### config.mk
export PLATFORM = asap7
export DESIGN_NAME = repeat_time_down
export DESIGN_NICKNAME = d
export VERILOG_FILES = /design/src/rtl/repeat_time_down.sv
export SDC_FILE = /design/constraint.sdc
export NUM_CORES = 1
export LEC_CHECK = 0
export BUFFER_PORTS_ARGS = -buffer_cell BUFx2_ASAP7_75t_R
export CAP_MARGIN = 5
export CORE_MARGIN = 1.2
export CORE_UTILIZATION = 40
export CORNER = BC
export DETAILED_ROUTE_END_ITERATION = 10
export GPL_ROUTABILITY_DRIVEN = 0
export PLACE_DENSITY = 0.61
export SYNTH_ARGS = -nofsm -noshare
export SYNTH_HDL_FRONTEND = slang
export SYNTH_SLANG_ARGS = --single-unit
export TNS_END_PERCENT = 20
### constraint.sdc
# times in ps, capacitances in fF
create_clock -name clk_i -period 370 [get_ports clk_i]
set_input_delay 74 -clock clk_i [delete_from_list [all_inputs] [get_ports clk_i]]
set_output_delay 74 -clock clk_i [all_outputs]
set_load 0.5 [all_outputs]
### src/rtl/repeat_time_down.sv
// ---------------------------------------------------------------------------
// repeat_time_down
//   Programmable down-counting timer. A start pulse latches cfg_max_i and the
//   mode, loads the counter with cfg_max_i and counts down to zero. The edge
//   that sees zero while running produces a registered one-cycle timeout
//   pulse and bumps the completed-period counter. In repeat mode the counter
//   reloads from the latched value and keeps running. In one-shot mode it
//   parks in DONE with the counter at zero.
//
// Handshake / control semantics (all sampled on the rising edge of clk_i):
//   rst_i > en_i==0 > start_i > pause_i > normal counting. start_i is a level
//   sampled every edge, so a one-cycle pulse gives one (re)start. No
//   valid/ready pairs are used. Outputs are all registered.
//
// Ports
//   clk_i       system clock, rising edge
//   rst_i       synchronous reset, active-high
//   en_i        enable; 0 forces IDLE, clears cnt/periods, ignores start
//   start_i     latch cfg_max_i/mode_i and (re)start the countdown
//   pause_i     hold cnt, periods and state while running
//   mode_i      0 = one-shot, 1 = repeat (sampled only with start_i)
//   cfg_max_i   reload value; one period is cfg_max_i+1 cycles
//   cnt_o       current count
//   timeout_o   one-cycle pulse when a countdown completes
//   busy_o      1 while running (including paused)
//   done_o      1 while parked after a one-shot countdown
//   periods_o   completed countdowns since the last start (wraps)
//   state_o     debug view of the FSM state (0 IDLE, 1 RUN, 2 DONE)
// ---------------------------------------------------------------------------
module repeat_time_down #(
  parameter int WIDTH  = 32,
  parameter int PWIDTH = 16
) (
  input  logic              clk_i,
  input  logic              rst_i,
  input  logic              en_i,
  input  logic              start_i,
  input  logic              pause_i,
  input  logic              mode_i,
  input  logic [WIDTH-1:0]  cfg_max_i,
  output logic [WIDTH-1:0]  cnt_o,
  output logic              timeout_o,
  output logic              busy_o,
  output logic              done_o,
  output logic [PWIDTH-1:0] periods_o,
  output logic [1:0]        state_o
);

  typedef enum logic [1:0] {
    S_IDLE = 2'd0,
    S_RUN  = 2'd1,
    S_DONE = 2'd2
  } state_e;

  state_e              state_q,   state_d;
  logic [WIDTH-1:0]    cnt_q,     cnt_d;
  logic                timeout_q, timeout_d;
  logic [PWIDTH-1:0]   periods_q, periods_d;
  logic [WIDTH-1:0]    cfg_lat_q, cfg_lat_d;
  logic                mode_lat_q, mode_lat_d;
  logic                busy_q,    busy_d;
  logic                done_q,    done_d;

  // -------------------------------------------------------------------------
  // Next-state / datapath
  // -------------------------------------------------------------------------
  always_comb begin
    state_d    = state_q;
    cnt_d      = cnt_q;
    timeout_d  = 1'b0;          // pulse: only asserted on a completing edge
    periods_d  = periods_q;
    cfg_lat_d  = cfg_lat_q;
    mode_lat_d = mode_lat_q;

    if (!en_i) begin
      // Disable wins over start; the latched config is kept but unused
      // until the next start reloads it.
      state_d   = S_IDLE;
      cnt_d     = '0;
      periods_d = '0;
    end else if (start_i) begin
      // Same restart from any state; a restart never emits a timeout even
      // if the running count happened to be zero.
      state_d    = S_RUN;
      cnt_d      = cfg_max_i;
      cfg_lat_d  = cfg_max_i;
      mode_lat_d = mode_i;
      periods_d  = '0;
    end else begin
      unique case (state_q)
        S_RUN: begin
          if (!pause_i) begin
            if (cnt_q != '0) begin
              cnt_d = cnt_q - WIDTH'(1);
            end else begin
              timeout_d = 1'b1;
              periods_d = periods_q + PWIDTH'(1);
              if (mode_lat_q) begin
                // Reload so the next timeout lands cfg_lat+1 edges later.
                cnt_d = cfg_lat_q;
              end else begin
                cnt_d   = '0;
                state_d = S_DONE;
              end
            end
          end
        end
        S_DONE: begin
          cnt_d = '0;
        end
        S_IDLE: begin
          cnt_d = cnt_q;
        end
        default: begin
          // Unreachable encoding: recover to a clean idle.
          state_d   = S_IDLE;
          cnt_d     = '0;
          periods_d = '0;
        end
      endcase
    end

    // Status flags are decoded from the next state so they register in
    // step with the state they describe.
    busy_d = (state_d == S_RUN);
    done_d = (state_d == S_DONE);
  end

  // -------------------------------------------------------------------------
  // State registers
  // -------------------------------------------------------------------------
  always_ff @(posedge clk_i) begin
    if (rst_i) begin
      state_q    <= S_IDLE;
      cnt_q      <= '0;
      timeout_q  <= 1'b0;
      periods_q  <= '0;
      cfg_lat_q  <= '0;
      mode_lat_q <= 1'b0;
      busy_q     <= 1'b0;
      done_q     <= 1'b0;
    end else begin
      state_q    <= state_d;
      cnt_q      <= cnt_d;
      timeout_q  <= timeout_d;
      periods_q  <= periods_d;
      cfg_lat_q  <= cfg_lat_d;
      mode_lat_q <= mode_lat_d;
      busy_q     <= busy_d;
      done_q     <= done_d;
    end
  end

  assign cnt_o     = cnt_q;
  assign timeout_o = timeout_q;
  assign busy_o    = busy_q;
  assign done_o    = done_q;
  assign periods_o = periods_q;
  assign state_o   = state_q;

endmodule

==> impl_metrics.py, run 1 <==
metrics = {
    "synthesis": {
        "synth-main-ff-cell": "DFFHQNx1",
        "netlist_instances": 543,
        "yosys.area.top_type": "DFFHQNx1",
        "yosys-top-cells-count": "DFFHQNx1, INVx1, NAND2x1",
        "ys_async_sr_fraction": 0,
        "syn_area_um2": 69.1,
        "syn-num-nets": 581,
        "yosys-top-cells-area": "DFFHQNx1, AO22x1, OA211x2, XNOR2x2, NAND2x1",
        "syn_avg_cell_area_um2": 0.127,
        "ys_ff_latch": 84,
        "netlist.area_leader.share": 0.355,
        "synth_cell_types": 35,
        "yosysWarnings": 1,
        "synth.most_common_cell": "DFFHQNx1",
        "ys_seq_area_frac": 0.355,
    },
    "placed_design": {
        "io_buffer_count": 90,
        "dp_cells": 695,
        "hpwl_um": 1130,
    },
    "power": {
        "sw_frac_of_total": 0.276,
        "clkPwrFrac": 0.312,
        "p_leak_nw": 48.7,
        "combPwrFrac": 0.229,
        "p_seq_frac": 0.459,
        "switchingPower_uw": 224,
        "cellPowerDensity_nw_per_um2": 10400,
        "ir_worst_vdd_mv": 2.93,
        "p_int_uw": 588,
    },
    "layout": {
        "layout.nets": 648,
        "final_cells": 711,
        "area_growth_syn_to_layout_pct": 12.7,
        "drive_gt1_frac": 0.359,
        "fin_util": 0.459,
        "diodes": 0,
        "n_fill_cell": 914,
        "ff_latch_area_um2": 24.5,
        "multi_input_area_um2": 38.5,
    },
    "clock_tree": {
        "cts_buffer_depth": 2,
        "clk_pin_slew_worst_paths_ps": 19,
        "cts_inserted_buffers": 9,
        "postCtsResizedCells": 0,
        "cts-hold-fix-buffers": 0,
        "cts.sinks": 84,
        "ctsRootBufferMaster": "BUFx4",
        "h-tree-depth": 3,
        "cts_tree": "built",
        "clk_latency_ps": 49,
        "post-cts-setup-buffers": 0,
    },
    "sta": {
        "tns_ps": 0,
        "relSlewSlack": 0.556,
        "holdWs_ps": 43.0,
        "rsz0062_at_grt": "no",
        "setup_viol_count_final": 0,
        "hold_viol_final": 0,
        "finalCritPeriodShare": 0.699,
        "max_freq_mhz": 3870,
        "slew_viol_final": 0,
        "post-route-min-period_ps": 259,
        "skew_ps": 3.01,
        "worstMarginPinSlew_ps": 142,
    },
    "critical_path": {
        "worstSetupPathType": "reg -> reg",
        "cp_slowest_cell": "AND3x1",
        "crit_fanout": 15,
        "cp.required_ps": 412,
        "worstSetupStartpointType": "flop",
        "cp-end-kind": "flop",
        "cp_slowest_stage_delay_ps": 68,
        "cp_common_cell": "AO21x1",
        "cp.arrival_ps": 300,
        "crit_path_cell_trace": "AND4x2, AND5x1, AND3x1, AO21x1, AO21x1, OA211x2",
    },
    "detailed_routing": {
        "remaining_drc_errors": 0,
        "viasPerCell": 7.44,
        "drtIter0Drc": 98,
        "drtPass1Iterations": 6,
        "wl_per_cell_um": 2.26,
        "vias": 5293,
        "routed_wl_um": 1610,
        "drtAntennaViolNets": 0,
    },
    "global_route": {
        "grt_pass1_vias": 5107,
        "grt_max_degree": 63,
        "grt_first_pass_wirelength_um": 2550,
        "overflow": 0,
        "grt_usage": 0.0813,
    },
    "outcome": {
        "status": "finished, final reports clean",
    },
    "floorplanning": {
        "ioPinCount": 91,
        "dieArea_um2": 241,
        "fp-row-count": 48,
        "die_x_um": 15.5,
        "core_um2": 169,
        "start_util": 0.408,
        "die_h_um": 15.5,
    },
    "hold_path": {
        "hp-class": "in -> reg",
    },
    "job": {
        "drv_cap": 0,
    },
}
[flip-flops by register name, indices dropped and copies added, names as in the netlist]
name and count:
cnt_o 32, state_o 1, periods_o 16, mode_lat_q 1, cfg_lat_q 32, busy_o 1, timeout_o 1
[path summary, 6_finish.rpt]
check / slack (ps) / to / startpoint / depth (start not counted)
worst max-delay path: 111 / cnt_o[18] / cnt_o[12] / 6
worst min-delay path: 43 / mode_lat_q / mode_i / 2
worst max register to register: 111 / cnt_o[18] / cnt_o[12] / 6
worst min register to register: 47 / cnt_o[17] / cfg_lat_q[17] / 2
[kinds of logic after synthesis]
family / share of synthesized area
flops: 0.355
buf+inv: 0.0887
compound gates: 0.268
xor+xnor: 0.0631
simple gates: 0.226
[power groups by stage]
stage / clock network, mW / logic (mW) / registers (mW)
finish: 0.254 / 0.186 / 0.373
global route: 0.266 / 0.195 / 0.374
CTS: 0.258 / 0.185 / 0.373
detailed placement: 0 / 0.185 / 0.386
global placement: 0 / 0.184 / 0.386
floorplan: 0 / 0.161 / 0.382
[through the flow]
step                      instance area [um^2]  setup slack, ps  power [mW]
final                                     77.8              111       0.813
after global routing                      77.8              105       0.835
after CTS                                 77.8              114       0.817
after detailed placement                  75.8             91.0       0.571
after global placement                    75.8             94.8       0.570
after floorplan                           69.1              137       0.543
[layer usage]
metal | up-vias | global-route usage | routed length [um]
M1 | 2071 | - | -
M2 | 2823 | 0.182 | 635
M3 | 333 | 0.161 | 756
M4 | 64 | 0.0237 | 156
M5 | 2 | 0.0283 | 58
M6 | 0 | 0 | 1
M7 | - | 0 | 0
[worst max-delay path, delay by kind of cell, from the launching register on]
kind / cells / cell delay [ps]
flip-flops: 1 / 56
AO/OA/AOI/OAI: 3 / 52
AND/OR/NAND/NOR: 3 / 140
[cell type report]
cell class / count / share of cell area
inverters: 69 / 0.0388
repair buffers: 94 / 0.0896
well taps: 96 / 0.0360
clock buffers: 15 / 0.0247
clock inverters: 1 / 0.00131
flip-flops and latches: 84 / 0.315
multi-input cells: 352 / 0.495
[cell usage in the layout (no fill, tap or decap), drive strengths merged]
master and instances:
AND4 24, AO22 37, XOR2 1, AO221 2, OR5 2, OR2 6
DFFHQN 84, AOI21 7, OA21 12, NAND3 2, AO32 19, AND3 29
AND5 8, NAND2 41, BUF 109, OA211 38, OR3 22, OR4 3
AO21 24, INV 70, AND2 18, OAI21 20, NOR2 10, AOI211 1
XNOR2 26
Power figures use the tool's default switching activity.
==> inputs of run 2 (changes only) <==
- PLACE_DENSITY: 0.61 -> 0.63
- clock period: 370 -> 212 ps (I/O delays scaled with it)
==> impl_metrics.py, run 2 (synthesis results as in run 1) <==
metrics = {
    "clock_tree": {
        "cts_inserted_buffers": 9,
        "ctsRootBufferMaster": "BUFx4",
        "cts.sinks": 84,
        "clk_pin_slew_worst_paths_ps": 20,
        "cts-hold-fix-buffers": 0,
        "h-tree-depth": 3,
        "cts_tree": "built",
        "cts_buffer_depth": 2,
        "clk_latency_ps": 49,
    },
    "global_route": {
        "grt_max_degree": 36,
        "grt_usage": 0.0839,
        "overflow": 0,
        "grt_first_pass_wirelength_um": 2640,
        "grt_pass1_vias": 5272,
    },
    "detailed_routing": {
        "drtIter0Drc": 85,
        "drtPass1Iterations": 4,
        "vias": 5711,
        "drtAntennaViolNets": 0,
        "routed_wl_um": 1670,
        "viasPerCell": 7.21,
        "wl_per_cell_um": 2.11,
        "wl_m3_um": 803,
        "wl_m2_um": 659,
        "remaining_drc_errors": 0,
        "m4WireLength_um": 156,
    },
    "critical_path": {
        "cp.arrival_ps": 254,
        "crit_path_cell_trace": "BUFx6f, AND5x2, AND3x2, AND5x2, AND4x1, XNOR2x2, AO21x2",
        "cp_slowest_stage_delay_ps": 46,
        "worstSetupPathType": "reg -> reg",
        "crit_cells": 7,
        "crit_buf_inv": 1,
        "reg2regPathDepth": 7,
        "cp.required_ps": 253,
        "cp_slowest_cell": "DFFHQNx2",
        "worstSetupStartpointType": "flop",
        "crit_fanout": 5,
        "cp-end-kind": "flop",
        "path_delay_family": "simple AND/OR/NAND/NOR gates",
        "cp_common_cell": "AND5x2",
    },
    "placed_design": {
        "hpwl_um": 1260,
        "io_buffer_count": 90,
    },
    "power": {
        "p_seq_frac": 0.440,
        "switchingPower_uw": 409,
        "finalPower_mw": 1.46,
        "p_int_mw": 1.05,
        "p_leak_nw": 59.6,
        "clkPwrFrac": 0.281,
        "sw_frac_of_total": 0.281,
        "cellPowerDensity_nw_per_um2": 16900,
        "ir_worst_vdd_mv": 4.89,
        "combPwrFrac": 0.279,
    },
    "sta": {
        "slew_viol_final": 0,
        "post-route-min-period_ps": 213,
        "layout_setup_ws_ps": -0.973,
        "finalCritPeriodShare": 1.00,
        "worstMarginPinSlew_ps": 58.7,
        "skew_ps": 3.61,
        "relSlewSlack": 0.817,
        "holdWs_ps": 11.3,
        "tns_ps": -0.973,
        "hold_viol_final": 0,
        "max_freq_mhz": 4700,
        "setup_viol_count_final": 1,
        "rsz0062_at_grt": "yes",
    },
    "layout": {
        "diodes": 0,
        "layout_common_cells": "BUFx2, DFFHQNx1, BUFx3, INVx1",
        "layout_commonest_cell": "BUFx2",
        "layout.nets": 729,
        "drive_gt1_frac": 0.454,
        "area_growth_syn_to_layout_pct": 24.7,
        "n_fill_cell": 920,
    },
    "floorplanning": {
        "ioPinCount": 91,
        "dieArea_um2": 241,
        "start_util": 0.408,
        "core_um2": 169,
        "die_h_um": 15.5,
        "fp-row-count": 48,
        "die_x_um": 15.5,
    },
    "outcome": {
        "status": "finished, violations left",
        "violations": "setup timing",
    },
    "hold_path": {
        "whs_path_depth": 2,
        "hp-class": "in -> reg",
    },
    "job": {
        "drv_cap": 0,
    },
}
[run 2: worst reg2reg max path, delay by kind of cell (launching register included)]
family / cells / stage delay (ps)
xor gates and xnor gates: 1 / 23
AOI/OAI and AO/OA: 1 / 14
buffers and inverters: 1 / 16
and+or+nand+nor: 4 / 106
DFF: 1 / 46
[run 2: through the flow]
stage	utilization	setup WS, ps	instances	area (um^2)
3_3_place_gp	0.493	-4.19	771	83.5
2_1_floorplan	-	-7.18	543	69.6
5_1_grt	0.508	-4.40	792	86.1
3_5_place_dp	0.493	-6.05	771	83.5
4_1_cts	0.508	-0.139	792	86.0
6_report	0.508	-0.973	792	86.1
[run 2: final timing paths]
path | start | to | slack [ps]
min | cfg_max_i[14] | cfg_lat_q[14] | 11
min reg2reg | cfg_lat_q[20] | cnt_o[20] | 45
max reg2reg | cnt_o[0] | cnt_o[27] | -1
max | cnt_o[0] | cnt_o[27] | -1
[run 2: what timing repair did]
item / in CTS / in global routing
endpoints found under the setup margin: 9 / 19
gates resized for setup: 5 / 4
setup buffers: 4 / 0
cloned: 1 / 0
hold endpoints to repair: 0 / 0
pin swaps: 6 / 10
[run 2: power by group through the flow]
stage	Combinational (mW)	Clock [mW]	Sequential (mW)
finish	0.407	0.410	0.641
CTS	0.405	0.413	0.641
global route	0.423	0.427	0.642
floorplan	0.287	0	0.668
global placement	0.396	0	0.664
detailed placement	0.397	0	0.664
[run 2: final cells by class]
cell class	count	area, um^2	share of cell area
clock inverter	3	0.219	0.00254
sequential	84	24.5	0.285
multi-input combinational	352	39.3	0.457
timing repair buffer	175	14.6	0.169
tap	96	2.80	0.0325
inverter	69	3.02	0.0351
clock buffer	13	1.62	0.0188
[run 2: layer usage]
metal,part of all wire,vias to the layer above,global-route usage
M7,0,-,0
M1,-,2233,-
M2,0.39,3083,0.191
M4,0.093,51,0.0277
M6,0,0,0
M3,0.48,344,0.167
M5,0.032,0,0.0220
==> inputs of run 3 (changes only) <==
- ABC_AREA: default -> 1
- PLACE_DENSITY: 0.63 -> 0.62
==> impl_metrics.py, run 3 <==
metrics = {
    "outcome": {
        "status": "finished, final reports clean",
    },
    "sta": {
        "worstMarginPinSlew_ps": 92.0,
        "relSlewSlack": 0.713,
        "holdWs_ps": 8.26,
        "hold_viol_final": 0,
        "skew_ps": 3.53,
        "max_freq_mhz": 4830,
        "finalCritPeriodShare": 0.976,
        "layout_setup_ws_ps": 5.01,
        "setup_viol_count_final": 0,
        "tns_ps": 0,
        "slew_viol_final": 0,
        "post-route-min-period_ps": 207,
    },
    "placed_design": {
        "dp_slack_ps": -0.0348,
        "dp_cells": 892,
        "postPlaceCellArea_um2": 95.7,
        "hpwl_um": 1470,
        "io_buffer_count": 90,
    },
    "power": {
        "ir_worst_vdd_mv": 6.61,
        "cellPowerDensity_nw_per_um2": 16700,
        "finalPower_mw": 1.67,
        "p_leak_nw": 64.0,
    },
    "detailed_routing": {
        "remaining_drc_errors": 0,
        "vias": 6390,
        "drtPass1Iterations": 4,
        "viasPerCell": 6.91,
        "routed_wl_um": 1920,
        "drtAntennaViolNets": 0,
        "wl_per_cell_um": 2.07,
        "drtIter0Drc": 68,
    },
    "synthesis": {
        "yosysWarnings": 1,
        "netlist.area_leader.share": 0.296,
        "syn-num-nets": 711,
        "syn_avg_cell_area_um2": 0.123,
        "ys_seq_area_frac": 0.296,
        "yosys-top-cells-area": "DFFHQNx1, NAND2x1, AOI21x1, NOR2x1, AOI22x1",
        "synth.most_common_cell": "NAND2x1",
        "ys_async_sr_fraction": 0,
        "netlist_instances": 673,
        "syn_area_um2": 82.8,
        "ys_ff_latch": 84,
        "synth_cell_types": 25,
        "yosys.area.top_type": "DFFHQNx1",
        "synth-main-ff-cell": "DFFHQNx1",
        "yosys-top-cells-count": "NAND2x1, DFFHQNx1, INVx1",
    },
    "global_route": {
        "grt_usage": 0.0824,
        "grt_max_degree": 37,
        "grt_pass1_vias": 6022,
        "grt_first_pass_wirelength_um": 3000,
        "overflow": 0,
    },
    "layout": {
        "final_area_um2": 100,
        "layout_commonest_cell": "NAND2x1",
        "fin_util": 0.498,
        "drive_gt1_frac": 0.320,
        "final_cells": 925,
        "area_growth_syn_to_layout_pct": 21.0,
        "diodes": 0,
        "layout_common_cells": "NAND2x1, BUFx2, DFFHQNx1, INVx1, BUFx3",
        "layout.nets": 855,
    },
    "critical_path": {
        "worstSetupStartpointType": "flop",
        "critPathLaunch": "cnt_o[21]",
        "cp_common_cell": "NAND2x1",
        "cp.arrival_ps": 243,
        "cp_slowest_stage_delay_ps": 43,
        "crit_fanout": 18,
        "cp_slowest_cell": "DFFHQNx1",
        "cp.required_ps": 248,
        "reg2regPathDepth": 10,
        "reg2reg_slack_ps": 5,
        "timing.rr.start": "cnt_o[21]",
        "cp-end-kind": "flop",
        "worstSetupPathType": "reg -> reg",
        "crit_path_cell_trace": "NAND2x1, NOR2x1, NAND2x1, NOR2x1, NAND2x2, BUFx6f, NAND2x1, AOI21x1, INVx1, AOI21x1",
    },
    "clock_tree": {
        "cts_inserted_buffers": 9,
        "cts.sinks": 84,
        "clk_pin_slew_worst_paths_ps": 21,
        "cts_tree": "built",
        "cts_buffer_depth": 2,
        "h-tree-depth": 3,
        "ctsRootBufferMaster": "BUFx4",
        "cts-hold-fix-buffers": 0,
        "clk_latency_ps": 49,
    },
    "floorplanning": {
        "fp-row-count": 52,
        "die_h_um": 16.8,
        "core_um2": 201,
        "ioPinCount": 91,
        "die_x_um": 16.8,
        "start_util": 0.412,
        "dieArea_um2": 282,
    },
    "hold_path": {
        "hold_start": "cfg_max_i[4]",
        "hp-class": "in -> reg",
        "whs_path_depth": 3,
    },
    "job": {
        "drv_cap": 0,
    },
}
## run 3: kinds of logic after synthesis
group                  Yosys count  synth area share
AO/OA/AOI/OAI                  190             0.277
buffers and inverters          115            0.0770
flip-flops                      84             0.296
AND/OR/NAND/NOR                277             0.337
XOR/XNOR                         7            0.0136
## run 3: area by class of cell
class                           instances  area [um^2]
Fill cell                            1080          101
Timing Repair Buffer                  173         14.5
Inverter                               75         3.31
Tap cell                              104         3.03
Sequential cell                        84         24.5
Clock buffer                           15         2.61
Multi-Input combinational cell        474         52.2
## run 3: worst max-delay path, delay by kind of cell (launching register included)
kind	cells	cell delay [ps]
flops	1	43
simple gates	6	89
compound gates	2	19
buf+inv	2	29
## run 3: metal layers
layer  share of wire  routed length (um)  global-route usage
M3              0.50                 954               0.171
M2              0.40                 763               0.183
M6                 0                   0                   0
M4             0.071                 136              0.0229
M7                 0                   0                   0
M5             0.034                  65              0.0218
## run 3: where the power goes
group / internal (mW) / switching (mW)
logic: 0.192 / 0.284
registers: 0.622 / 0.0213
clock network: 0.333 / 0.219
total: 1.15 / 0.523
## run 3: worst paths after layout
| kind | to |
|---|---|
| setup / recovery | cnt_o[16] |
| hold / removal | cnt_o[4] |
| setup reg to reg | cnt_o[16] |
| hold reg to reg | periods_o[1] |
## run 3: what timing repair did
action                                  CTS  global route
endpoints found under the setup margin   11            41
endpoints found under the hold margin     0             0
setup buffers                             0            17
gates resized for setup                   3             6
gates cloned                              0             1
pin swaps                                 0            17
